--- src/rtl/uart_serial_rx.sv ---
// 8N1 UART receiver with two-flop input synchronizer and a one-deep
// holding register drained by a valid/ready handshake.
module uart_serial_rx #(
  parameter int CLKS_PER_BIT = 434
) (
  input  logic       clk_clk,
  input  logic       reset_reset,
  input  logic       uart_serial_com_external_connection_rxd,
  output logic [7:0] rx_data,
  output logic       rx_valid,
  input  logic       rx_ready,
  output logic       framing_error,
  output logic       overrun
);

  localparam int BW = $clog2(CLKS_PER_BIT);
  localparam logic [BW-1:0] HALF = BW'(CLKS_PER_BIT / 2 - 1);
  localparam logic [BW-1:0] BMAX = BW'(CLKS_PER_BIT - 1);

  typedef enum logic [2:0] {
    IDLE,
    START,
    DATA,
    STOP,
    BREAK
  } state_t;

  state_t          state;
  logic [BW-1:0]   baud;
  logic [2:0]      bit_cnt;
  logic [7:0]      shift;
  logic            sync1;
  logic            rxs;

  always_ff @(posedge clk_clk) begin
    if (reset_reset) begin
      sync1 <= 1'b1;
      rxs   <= 1'b1;
    end else begin
      sync1 <= uart_serial_com_external_connection_rxd;
      rxs   <= sync1;
    end
  end

  always_ff @(posedge clk_clk) begin
    if (reset_reset) begin
      state         <= IDLE;
      baud          <= '0;
      bit_cnt       <= '0;
      shift         <= '0;
      rx_data       <= 8'h00;
      rx_valid      <= 1'b0;
      framing_error <= 1'b0;
      overrun       <= 1'b0;
    end else begin
      framing_error <= 1'b0;
      overrun       <= 1'b0;
      if (rx_valid && rx_ready)
        rx_valid <= 1'b0;
      unique case (state)
        IDLE: begin
          if (!rxs) begin
            state <= START;
            baud  <= '0;
          end
        end
        START: begin
          if (baud == HALF) begin
            baud    <= '0;
            bit_cnt <= '0;
            state   <= rxs ? IDLE : DATA;
          end else begin
            baud <= baud + BW'(1);
          end
        end
        DATA: begin
          if (baud == BMAX) begin
            baud  <= '0;
            shift <= {rxs, shift[7:1]};
            if (bit_cnt == 3'd7)
              state <= STOP;
            else
              bit_cnt <= bit_cnt + 3'd1;
          end else begin
            baud <= baud + BW'(1);
          end
        end
        STOP: begin
          if (baud == BMAX) begin
            baud <= '0;
            if (rxs) begin
              state <= IDLE;
              // a consume in this same cycle frees the slot
              if (!rx_valid || rx_ready) begin
                rx_data  <= shift;
                rx_valid <= 1'b1;
              end else begin
                overrun <= 1'b1;
              end
            end else begin
              framing_error <= 1'b1;
              state         <= BREAK;
            end
          end else begin
            baud <= baud + BW'(1);
          end
        end
        BREAK: begin
          if (rxs)
            state <= IDLE;
        end
        default: state <= IDLE;
      endcase
    end
  end

endmodule
--- config.mk ---
export PLATFORM = ihp-sg13g2
export DESIGN_NAME = uart_serial_rx
export DESIGN_NICKNAME = d
export VERILOG_FILES = /design/src/rtl/uart_serial_rx.sv
export SDC_FILE = /design/constraint.sdc
export NUM_CORES = 1
export LEC_CHECK = 0
export BUFFER_PORTS_ARGS = -buffer_cell sg13g2_buf_2
export CORE_MARGIN = 20
export CORE_UTILIZATION = 53
export CTS_CLUSTER_DIAMETER = 50
export DETAILED_ROUTE_END_ITERATION = 12
export PLACE_DENSITY = 0.77
export SYNTH_ARGS = -nofsm -noshare
export SYNTH_HDL_FRONTEND = slang
export SYNTH_SLANG_ARGS = --single-unit
--- constraint.sdc ---
create_clock -name clk_clk -period 1.3 [get_ports clk_clk]
set_input_delay 0.39 -clock clk_clk [delete_from_list [all_inputs] [get_ports clk_clk]]
set_output_delay 0.39 -clock clk_clk [all_outputs]
set_load 0.005 [all_outputs]
After elaboration in Yosys (flattened, before gate mapping)
Cells that the tools add are included.

cells by class
  $add $sub $neg = 2
  eq/ne operators = 14
  multiplexer cells = 24
  bitwise operators = 3
  reductions and logical operators = 14

operators by type and width
  operator               count
  $mux W3                10
  $mux W9                3
  $pmux W9 S3            1
  $pmux W3 S5            1
  $ne A2 B2 Y1 const B   7
  $add A9 B1 Y9 const B  1
  $eq A9 B8 Y1 const B   1
  $eq A9 B9 Y1 const B   1
  $reduce_and A4 Y1      2
  $mux W1                7
  $eq A3 B2 Y1 const B   2
  $eq A3 B3 Y1 const B   2
  $pmux W3 S2            1
  $reduce_and A6 Y1      1
  $reduce_and A2 Y1      2
  $reduce_or A4 Y1       1
  $add A3 B1 Y3 const B  1
  $eq A3 B1 Y1 const B   1
  $logic_not A3 Y1       1
  $not A1 Y1             3
  $reduce_bool A3 Y1     1
  $reduce_or A3 Y1       1
  $mux W2                1
  $reduce_bool A2 Y1     1
  other kinds (4)        4

word-level totals
  bits of input ports = 4
  register bits after elaboration = 36
  logic and storage cells = 67
  output and inout bits = 11

Depth between registers and ports, before layout
Gate-level depths: netlist (run 1).

  depth in word-level cells = 6
  gate-level depth with buffers = 6
  depth with buffers taken out = 5

Worst setup path after synthesis (run 1)
Ideal clock, no wire load.

  path kind = reg2reg
  from = register baud[2]
  to = register state[0]
  required time = 1.182 ns
  path buffers = 1
  path slack = 0.014 ns
  setup time = 0.118 ns
  arrival time = 1.168 ns
  clock period less this slack = 1.286 ns
  cell stages (with the launch flop) = 7
  path through = dfrbpq_1 > or2_1 > or4_1 > buf_4 > a22oi_1 > nand3_1 > mux2_1

on the way
  longest elaborated chain between the ends = 3
  elaborated cells between the ends (all ways) = 6
  classes of those cells = eq/ne (5); reduce/logical (1)

RTL lines
  item                                                 RTL line    source
  from (decl)                                          29          logic [BW-1:0] baud;
  from (signal assigned)                               73          baud <= baud + BW'(1);
  from (signal assigned)                               85          baud <= baud + BW'(1);
  from (signal assigned)                               105         baud <= baud + BW'(1);
  $eq A9 B9 Y1 / $eq A9 B8 Y1 (equally long branches)  77, 89, 68
  $ne A2 B2 Y1 (no line)                               --
  $reduce_and A6 Y1 (no line) *                        --
  to (signal assigned)                                 71          state <= rxs ? IDLE : DATA;
  to (decl)                                            28          state_t state;

Mark *: on every way between the ends. The rest lies on a longest branch, timed or not.
A chain may end at the register's enable or synchronous reset.

Worst setup path after layout (run 1)
  from = register baud[3]
  to = register state[0]

Same word-level chain as after synthesis.

==> results of run 1 <==
[cells by family after synthesis]
kind of cell	Yosys count
flops	36
compound gates	28
simple gates	90
xor+xnor	8
mux	11
buf+inv	13
other cells	1
[placed cells by master (no fill, tap or decap), types with 3 or more instances in the layout]
master | Yosys | final
a21o_1 | 5 | 5
a21oi_1 | 12 | 12
a22oi_1 | 3 | 3
and2_1 | 15 | 15
buf_1 | 7 | 18
buf_2 | 0 | 19
buf_4 | 1 | 12
dfrbpq_1 | 36 | 36
inv_1 | 5 | 9
mux2_1 | 11 | 11
nand2_1 | 24 | 23
nand2b_1 | 4 | 4
nand3_1 | 4 | 4
nand4_1 | 7 | 7
nor2_1 | 14 | 14
nor2b_1 | 4 | 3
nor3_1 | 3 | 3
nor4_1 | 4 | 3
o21ai_1 | 7 | 7
or2_1 | 4 | 4
or4_1 | 3 | 3
tiehi | 1 | 36
xor2_1 | 6 | 6
[how the worst max path moves through the flow]
stage / startpoint / end / cells past startpoint
CTS: state[1] / rx_data[3] / 6
floorplan: baud[2] / state[0] / 6
finish: baud[3] / state[0] / 7
global route: baud[3] / bit_cnt[2] / 6
detailed placement: state[1] / rx_data[0] / 6
global placement: baud[3] / rx_data[2] / 7
[sequential cells by signal (all words and copies together), names as in the netlist, 3 cells and up]
signal	flops
shift	8
rx_data	8
bit_cnt	3
baud	9
state	3
[report_power, final]
part           total (mW)  internal (mW)  switching [mW]
clock               0.517          0.263           0.254
combinational       0.345          0.154           0.191
sequential           1.57           1.54          0.0243
total                2.43           1.96           0.470
[per-layer routing]
layer | GRT usage | vias to the layer above | wire length [um]
Metal4 | 0 | 0 | 84
Metal2 | 0.142 | 593 | 2840
Metal1 | - | 794 | -
Metal3 | 0.0811 | 21 | 2120
Metal5 | 0 | - | 0
[final cells by class]
| type | instances | area share |
|---|---|---|
| Clock buffer | 9 | 0.0329 |
| Clock inverter | 4 | 0.00549 |
| Inverter | 5 | 0.00686 |
| Multi-Input combinational cell | 137 | 0.357 |
| Sequential cell | 36 | 0.444 |
| Tie cell | 36 | 0.0658 |
| Timing Repair Buffer | 40 | 0.0873 |
[worst max-delay path: cells and delay by family, from the launching register on]
family,cells,cell delay [ns]
AO/OA/AOI/OAI,1,0.14
buffers and inverters,2,0.22
flip-flops,1,0.19
multiplexers,1,0.13
AND/OR/NAND/NOR,3,0.44
[repair_timing]
action | 4_1_cts | 5_1_grt
setup buffers | 0 | 2
resized for setup | 0 | 7
hold endpoints to repair | 0 | 0
endpoints found under the setup margin | 0 | 16
==> impl_results.md, run 1 <==
* Run status: finished clean
* Placer Congestion at 0.470
* TNS Setup at 0 ns
* Power Dens Cells at 612 nW/um^2
* Final ANT Viol Nets at 0
* Root buf cell: buf_4
* Startpoint types: flop
* Number of diodes at 0
* Initial drt markers at 72
* Hold_sp: sync1
* Port-buffer cells at 14
* Final Max Slew Viols at 0
* Simple-gate share of the synthesized area at 0.245
* Layout net count at 269
* CTS tree: done
* Final Hold Fails at 0
* Area of the multi-input gates at 1420 sq um
* Yosys Warn Count at 1
* DIE AREA at approximately 14,000 sq um
* Fin worst setup slack at 0.0722 ns
* DRT Pass-1 Iters at 5
* Clock Skew at 0.00673 ns
* HP Class: reg2reg
* Post-synthesis xor/xnor area fraction at 0.0356
* First-pass GRT wire length at 8410 um
* CTS Sinks at 36
* Tap Cells at 0
* Setup Crit Path Kind: reg2reg
* # Max-Cap Violations at 0
* Initial core utilization at 0.552
* Synth area leaders: dfrbpq_1, mux2_1, nand2_1
* Post-Synthesis Cells at 187
* Crit path DAT at roughly 1.3 ns
* Synth cell count leaders: dfrbpq_1, nand2_1, and2_1
* Drt total wl at 5050 um
* Pleak at approximately 140 nW
* CP peak stage delay at 0.19 ns
* Pre-CTS WS at about 0.044 ns
* CP Max Fanout at 3
* Worst r2r path cells at 7
* CTS Hold Bufs at 0
* Post-Route Utilization at 0.671
* Critical Path RT at 1.40 ns
* Share of cells above drive strength 1 at 0.131
* WL/cell at 18.9 um
* Most common cell in the netlist: dfrbpq_1
* Syn Std Cell Area at 3260 sq um
* Die X at ~120 um
* Row Count at 20
* Inst Count DP at 252
* Crit-path cells: nand3b_1, buf_1, or4_1, a22oi_1, nand3_1, buf_4, mux2_1
* Yosys top cell area share at 0.541
* TritonCTS buffer count at 9
* Final worst hold slack at 0.286 ns
* Yosys cell types at 28
* Later-pin clock latency in the skew report at 0.22 ns
* Flops & latches, synth at 36
* Design area at 3970 sq um
* Area delta synth->final at 21.6%
* Compound-gate portion of the synthesized area at 0.0867
* Finished Layout Cells at 267
* FMAX at ~800 MHz
* Max VDD drop at roughly 32 mV
* Slew margin rel. at 0.915
* Largest net degree at the start of global routing at 9
* Total power at ~2.4 mW
* CP Capture Type: flop
* R2r endpoint: state[0]
* Slack of the worst reg-to-reg path at ~0.072 ns
* Filler instances at 299
* Clk slew on worst S/H paths at about 0.040 ns
* Register Area at 1760 sq um
* DRC viols at 0
* Core box area at 5910 sq um
* Main combinational cell family by area after synthesis: simple AND/OR/NAND/NOR gates
* Mux cell area share after synthesis at 0.0612
* Critical Path Slowest Stage Cell: dfrbpq_1
* Via count at 1,408
* Hold endpoint: rxs
* Final setup fails at 0
* Seq/Total Area, Yosys at 0.541
* Via-per-instance ratio at 5.27
* Synth area leader: dfrbpq_1
* Die height at 118 um
* Fin crit share at 0.944
* Gr usage total at 0.0538
* Max clock buf depth at 2
* Vias in the first global route at 1,475
* Total grt overflow at 0
* Syn avg cell area at 17.4 sq um
* Area after DPL at between 3000 and 4000 sq um
* Hold Path Stages at 1
* Post-synth top flop: dfrbpq_1
* Ports at 15
* H-tree level count at 3
* Post-DP HPWL at around 3900 um
* Worst R2R Start: baud[3]
* Tmin final at 1.23 ns
* Max-fanout violation count at 0
* Initial antenna violation count at 0
* Worst slew pin tran at about 0.21 ns
No activity file was read; power rests on OpenSTA's default activity.
==> inputs of run 2 (changes only) <==
--- a/config.mk
+++ b/config.mk
@@ -13,2 +13,3 @@
 export PLACE_DENSITY = 0.77
+export SETUP_SLACK_MARGIN = 0.3
 export SYNTH_ARGS = -nofsm -noshare
==> constraint.sdc (replaced) <==
create_clock -name clk_clk -period 1.3 [get_ports clk_clk]
set_input_delay 0.26 -clock clk_clk [delete_from_list [all_inputs] [get_ports clk_clk]]
set_output_delay 0.26 -clock clk_clk [all_outputs]
set_load 0.005 [all_outputs]
==> run 2 against run 1 <==
  * Total power increased by 5.5%
  * Clock skew about the same
  * First-iteration DRC count increased by 39%
  * Global-route usage increased by 0.43 points
  * Flip-flop and latch count unchanged
  * Largest cell class unchanged
  * Largest power group unchanged
==> impl_results.md, run 2 (synthesis results as in run 1) <==
* Startpoint types: flop
* Biggest registers after layout: baud: 9 flops, rx_data: 8 flops, shift: 8 flops
* Number of diodes at 0 (unchanged)
* Drt total wl at 5580 um (+11%)
* Max-fanout violation count at 0 (unchanged)
* Area of the multi-input gates at 1450 sq um (+2.3%)
* Tmin final at 1.21 ns (-0.0207 ns)
* FMAX at 828 MHz (+1.7%)
* Most common cell after layout, fill and taps aside: tiehi
* CP Max Fanout at 3 (unchanged)
* Hold_sp: uart_serial_com_external_connection_rxd
* Total grt overflow at 0 (unchanged)
* Final setup fails at 0 (unchanged)
* Hold Path Stages at 2 (+1)
* H-tree level count at 3 (unchanged)
* Register Area at 1780 sq um (+0.82%)
* Final worst hold slack at 0.202 ns (-0.0846 ns)
* Port-buffer cells at 14 (unchanged)
* Power Dens Cells at 615 nW/um^2 (+0.47%)
* R2r endpoint: state[2]
* Setup Crit Path Kind: reg2reg
* Die X at 118 um (unchanged)
* DRT Pass-1 Iters at 4 (-1)
* Gr usage total at 0.0581 (+0.00434)
* Core box area at 5910 sq um (unchanged)
* First-pass GRT wire length at 9040 um (+7.5%)
* HP Class: in2reg
* TNS Setup at 0 ns (unchanged)
* Crit path DAT at 1.31 ns (-0.02 ns)
* Inst Count DP at 246 (-2.4%)
* Hold endpoint: sync1
* Largest net degree at the start of global routing at 9 (unchanged)
* # Max-Cap Violations at 0 (unchanged)
* Filler instances at 273 (-8.7%)
* Final ANT Viol Nets at 0 (unchanged)
* Ports at 15 (unchanged)
* Share of cells above drive strength 1 at 0.195 (+0.0639)
* Die height at 118 um (unchanged)
* Post-DP HPWL at 3870 um (-0.18%)
* Max FFs per register at 9 (unchanged)
* Tap Cells at 0 (unchanged)
* CTS Sinks at 36 (unchanged)
* Top reg by flops: baud
* WL/cell at 19.8 um (+4.8%)
* Design area at 4170 sq um (+5.0%)
* Max clock buf depth at 2 (unchanged)
* Initial antenna violation count at 0 (unchanged)
* Critical Path RT at 1.40 ns (about the same)
* Area delta synth->final at 27.8%
* Row Count at 20 (unchanged)
* Vias in the first global route at 1,523 (+3.3%)
* TritonCTS buffer count at 9 (unchanged)
* Clk slew on worst S/H paths at 0.04 ns (about the same)
* CTS Hold Bufs at 0 (unchanged)
* CTS tree: done
* Worst slew pin tran at 0.173 ns (-0.0402 ns)
* Worst r2r path cells at 7 (unchanged)
* Layout net count at 281 (+4.5%)
* Pleak at 131 nW (-5.5%)
* Pre-CTS WS at 0.0338 ns (-0.0107 ns)
* Fin crit share at 0.928 (-0.0159)
* Clock Skew at 0.00650 ns (-0.000230 ns)
* Slew margin rel. at 0.931 (+0.0161)
* RSZ-0062 raised after global routing: yes
* Via-per-instance ratio at 5.39 (+2.1%)
* Later-pin clock latency in the skew report at 0.22 ns (about the same)
* DRC viols at 0 (unchanged)
* Run status: finished clean
* Via count at 1,519 (+7.9%)
* Placer Congestion at 0.471 (+0.23%)
* Max VDD drop at 6.87 mV (-79%)
* Initial drt markers at 100 (+39%)
* Most frequent cells in the layout: tiehi, dfrbpq_1, buf_1
* Final Hold Fails at 0 (unchanged)
* Root buf cell: buf_4
* Initial core utilization at 0.552 (unchanged)
* Finished Layout Cells at 282 (+5.6%)
* CP Capture Type: flop
* Worst R2R Start: baud[0]
* Slack of the worst reg-to-reg path at 0.09 ns (+0.02 ns)
* Fin worst setup slack at 0.0930 ns (+0.0207 ns)
* Area after DPL at 3720 sq um (-0.96%)
* DIE AREA at 14,000 sq um (unchanged)
* Final Max Slew Viols at 0 (unchanged)
[run 2: worst max path at each step]
| stage | startpoint | end | cells after the start |
|---|---|---|---|
| 2_1_floorplan | baud[3] | state[0] | 6 |
| 3_3_place_gp | baud[7] | state[1] | 5 |
| 3_5_place_dp | baud[1] | rx_data[1] | 6 |
| 4_1_cts | baud[3] | state[2] | 6 |
| 5_1_grt | baud[3] | state[2] | 6 |
| 6_report | baud[0] | state[2] | 7 |
[run 2: repair_timing]
item	CTS	global route
resized for setup	11	16
endpoints found under the setup margin	33	34
setup buffers	12	8
hold endpoints to repair	0	0
pin swaps	14	15
[run 2: final cells by class]
| class | instances | area share |
|---|---|---|
| Timing Repair Buffer | 52 | 0.114 |
| Tie cell | 36 | 0.0627 |
| Clock inverter | 4 | 0.00522 |
| Multi-Input combinational cell | 137 | 0.348 |
| Inverter | 5 | 0.00653 |
| Clock buffer | 12 | 0.0366 |
| Sequential cell | 36 | 0.427 |
[run 2: metal layers]
layer   vias to the layer above  part of all wire  wire [um]  global-route usage
Metal5                        -            0.0027         15                   0
Metal4                        2             0.051        287                   0
Metal2                      649              0.53       2980               0.156
Metal3                       47              0.41       2300              0.0855
Metal1                      821                 -          -                   -
[run 2: worst max-delay path, stage by stage (launching register included)]
cell and delay [ns]:
dfrbpq_2 0.20, buf_8 0.08, or2_1 0.11, or4_1 0.19, a22oi_1 0.15, nand3_1 0.12
buf_4 0.11, mux2_1 0.13
[run 2: through the flow]
| stage | util | power, mW |
|---|---|---|
| after floorplan | - | 1.82 |
| after global placement | 0.630 | 1.89 |
| after detailed placement | 0.630 | 1.90 |
| after CTS | 0.682 | 2.51 |
| after global routing | 0.705 | 2.66 |
| final | 0.705 | 2.56 |
[run 2: report_power, final]
group          switching (mW)  internal [mW]
Sequential             0.0258           1.55
Clock                   0.262          0.288
Combinational           0.217          0.223
==> inputs of run 3 (changes only) <==
- CORE_UTILIZATION: 53 -> 54
- CTS_BUF_LIST: default -> sg13g2_buf_2
- MAX_ROUTING_LAYER: default -> Metal4
- PLACE_DENSITY: 0.77 -> 0.78
==> run 3 against run 2 <==
  * Design area is 1.3% lower
  * Count of clock-buffer cells in the layout unchanged
  * Clock power is 20% lower
  * Maximum frequency is 0.40% lower
  * Critical path type unchanged
  * Register-to-register slack about the same
==> impl_results.md, run 3 (synthesis results as in run 1) <==
* Run status: finished clean
* Critical Path RT at 1.43 ns (+0.03 ns)
* Largest net degree at the start of global routing at 9 (unchanged)
* Most common cell after layout, fill and taps aside: tiehi
* Hold endpoint: sync1
* Clk slew on worst S/H paths at 0.06 ns (+0.02 ns)
* Via count at 1,612 (+6.1%)
* Design area at 4120 sq um (-1.3%)
* Area after DPL at 3720 sq um (-0.19%)
* Max-fanout violation count at 0 (unchanged)
* Pleak at 114 nW (-13%)
* Metal2 Routed Length at 3270 um (+9.7%)
* WL/cell at 21.7 um (+9.6%)
* CTS tree: done
* Metal4 wire length at 541 um (+89%)
* Routed wl Metal3 at 2260 um (-1.6%)
* Layout net count at 279 (-0.71%)
* Power Dens Cells at 594 nW/um^2 (-3.4%)
* Clock Power Share at 0.181 (-0.034)
* FMAX at 825 MHz (-0.40%)
* Placer Congestion at 0.570 (+21%)
* Setup Crit Path Kind: reg2reg
* Total power at 2.45 mW (-4.6%)
* Final Max Slew Viols at 0 (unchanged)
* Root buf cell: buf_2
* Area delta synth->final at 26.1%
* Clock Skew at 0.0114 ns (+0.00489 ns)
* Post-Route Utilization at 0.741 (+0.0368)
* Initial antenna violation count at 0 (unchanged)
* Top reg by flops: baud
* Startpoint types: flop
* Vias in the first global route at 1,526 (+0.20%)
* First-pass GRT wire length at 9630 um (+6.4%)
* DRT Pass-1 Iters at 4 (unchanged)
* Slack of the worst reg-to-reg path at 0.09 ns (about the same)
* Fin crit share at 0.932 (+0.00369)
* Worst R2R Start: baud[3]
* Sw power at 509 uW (+0.93%)
* Max FFs per register at 9 (unchanged)
* Max clock buf depth at 2 (unchanged)
* Final ANT Viol Nets at 0 (unchanged)
* Ports at 15 (unchanged)
* Hold Path Stages at 2 (unchanged)
* Worst slew pin tran at 0.178 ns (+0.00495 ns)
* Later-pin clock latency in the skew report at 0.25 ns (+0.03 ns)
* Internal Power at 1.94 mW (-6.0%)
* # Max-Cap Violations at 0 (unchanged)
* Via-per-instance ratio at 5.76 (+6.9%)
* TritonCTS buffer count at 9 (unchanged)
* Die height at 118 um (-0.62%)
* TNS Setup at 0 ns (unchanged)
* Hold_sp: uart_serial_com_external_connection_rxd
* Tmin final at 1.21 ns (+0.00480 ns)
* Final Hold Fails at 0 (unchanged)
* Drt total wl at 6070 um (+8.8%)
* Crit path DAT at 1.34 ns (+0.03 ns)
* Gr usage total at 0.0874 (+0.0293)
* Core box area at 5550 sq um (-6.2%)
* DIE AREA at 13,900 sq um (-1.2%)
* Post-DP HPWL at 4140 um (+6.9%)
* Final worst hold slack at 0.175 ns (-0.0268 ns)
* CP Capture Type: flop
* Sequential cell fraction of total power at 0.641 (+0.027)
* H-tree level count at 3 (unchanged)
* Max VDD drop at 5.89 mV (-14%)
* Slew margin rel. at 0.929 (-0.00197)
* DRC viols at 0 (unchanged)
* CTS Sinks at 36 (unchanged)
* Final setup fails at 0 (unchanged)
* Die X at 118 um (-0.62%)
* Combinational share of power at 0.178 (+0.007)
* Port-buffer cells at 14 (unchanged)
* Worst r2r path cells at 7 (unchanged)
* Total grt overflow at 0 (unchanged)
* Initial core utilization at 0.588 (+0.0362)
* RSZ-0062 raised after global routing: yes
* Most frequent cells in the layout: tiehi, buf_2, dfrbpq_1
* CP Max Fanout at 6 (+3)
* HP Class: in2reg
* Initial drt markers at 122 (+22%)
* Biggest registers after layout: baud: 9 flops, rx_data: 8 flops, shift: 8 flops
* Sw Share at 0.208 (+0.0114)
* R2r endpoint: state[1]
* Number of diodes at 0 (unchanged)
* Share of cells above drive strength 1 at 0.186 (-0.00932)
* Tap Cells at 0 (unchanged)
* Row Count at 19 (-5.0%)
-- run 3: cell type report --
type                    instances  area, sq um
repair buffers                 50          475
tie cells                      36          261
clock inverters                 4         21.8
multi-input cells             137         1440
clock buffers                  12          109
flip-flops and latches         36         1780
inverters                       5         27.2
fillers                       236         1440
-- run 3: worst max-delay path by stage --
stage / startpoint / end / slack, ns
finish: baud[3] / state[1] / 0.09
floorplan: baud[3] / state[0] / 0.03
global placement: baud[3] / shift[6] / 0.08
detailed placement: baud[3] / shift[7] / 0.03
global route: baud[3] / rx_data[6] / 0.02
CTS: baud[3] / bit_cnt[2] / 0.12
-- run 3: metal layers --
layer,share of wire,GRT usage
Metal5,0,-
Metal2,0.54,0.181
Metal4,0.089,0.00102
Metal3,0.37,0.0822
-- run 3: worst max-delay path, stage by stage, from the launching register on --
cell      delay (ns)
dfrbpq_2        0.20
nand3b_1        0.16
or4_1           0.25
buf_2           0.12
nand2_1         0.05
nand3_1         0.08
buf_4           0.11
mux2_1          0.13
-- run 3: power groups by stage --
stage / clock, mW / combinational (mW) / sequential [mW]
global placement: 0 / 0.286 / 1.60
finish: 0.443 / 0.435 / 1.57
floorplan: 0 / 0.242 / 1.58
detailed placement: 0 / 0.299 / 1.60
CTS: 0.455 / 0.397 / 1.56
global route: 0.496 / 0.471 / 1.57
-- run 3: timing repair --
item / 4_1_cts / 5_1_grt
hold buffers: 0 / 0
gates cloned: 0 / 0
pin swaps: 8 / 7
setup endpoints to repair: 34 / 34
setup buffers: 12 / 7
gates resized for setup: 14 / 5
-- run 3: metrics by stage --
| stage | cells | setup WS [ns] |
|---|---|---|
| 6_report | 280 | 0.0882 |
| 5_1_grt | 280 | 0.0200 |
| 4_1_cts | 273 | 0.119 |
| 3_5_place_dp | 245 | 0.0266 |
| 3_3_place_gp | 245 | 0.0752 |
| 2_1_floorplan | 222 | 0.0293 |
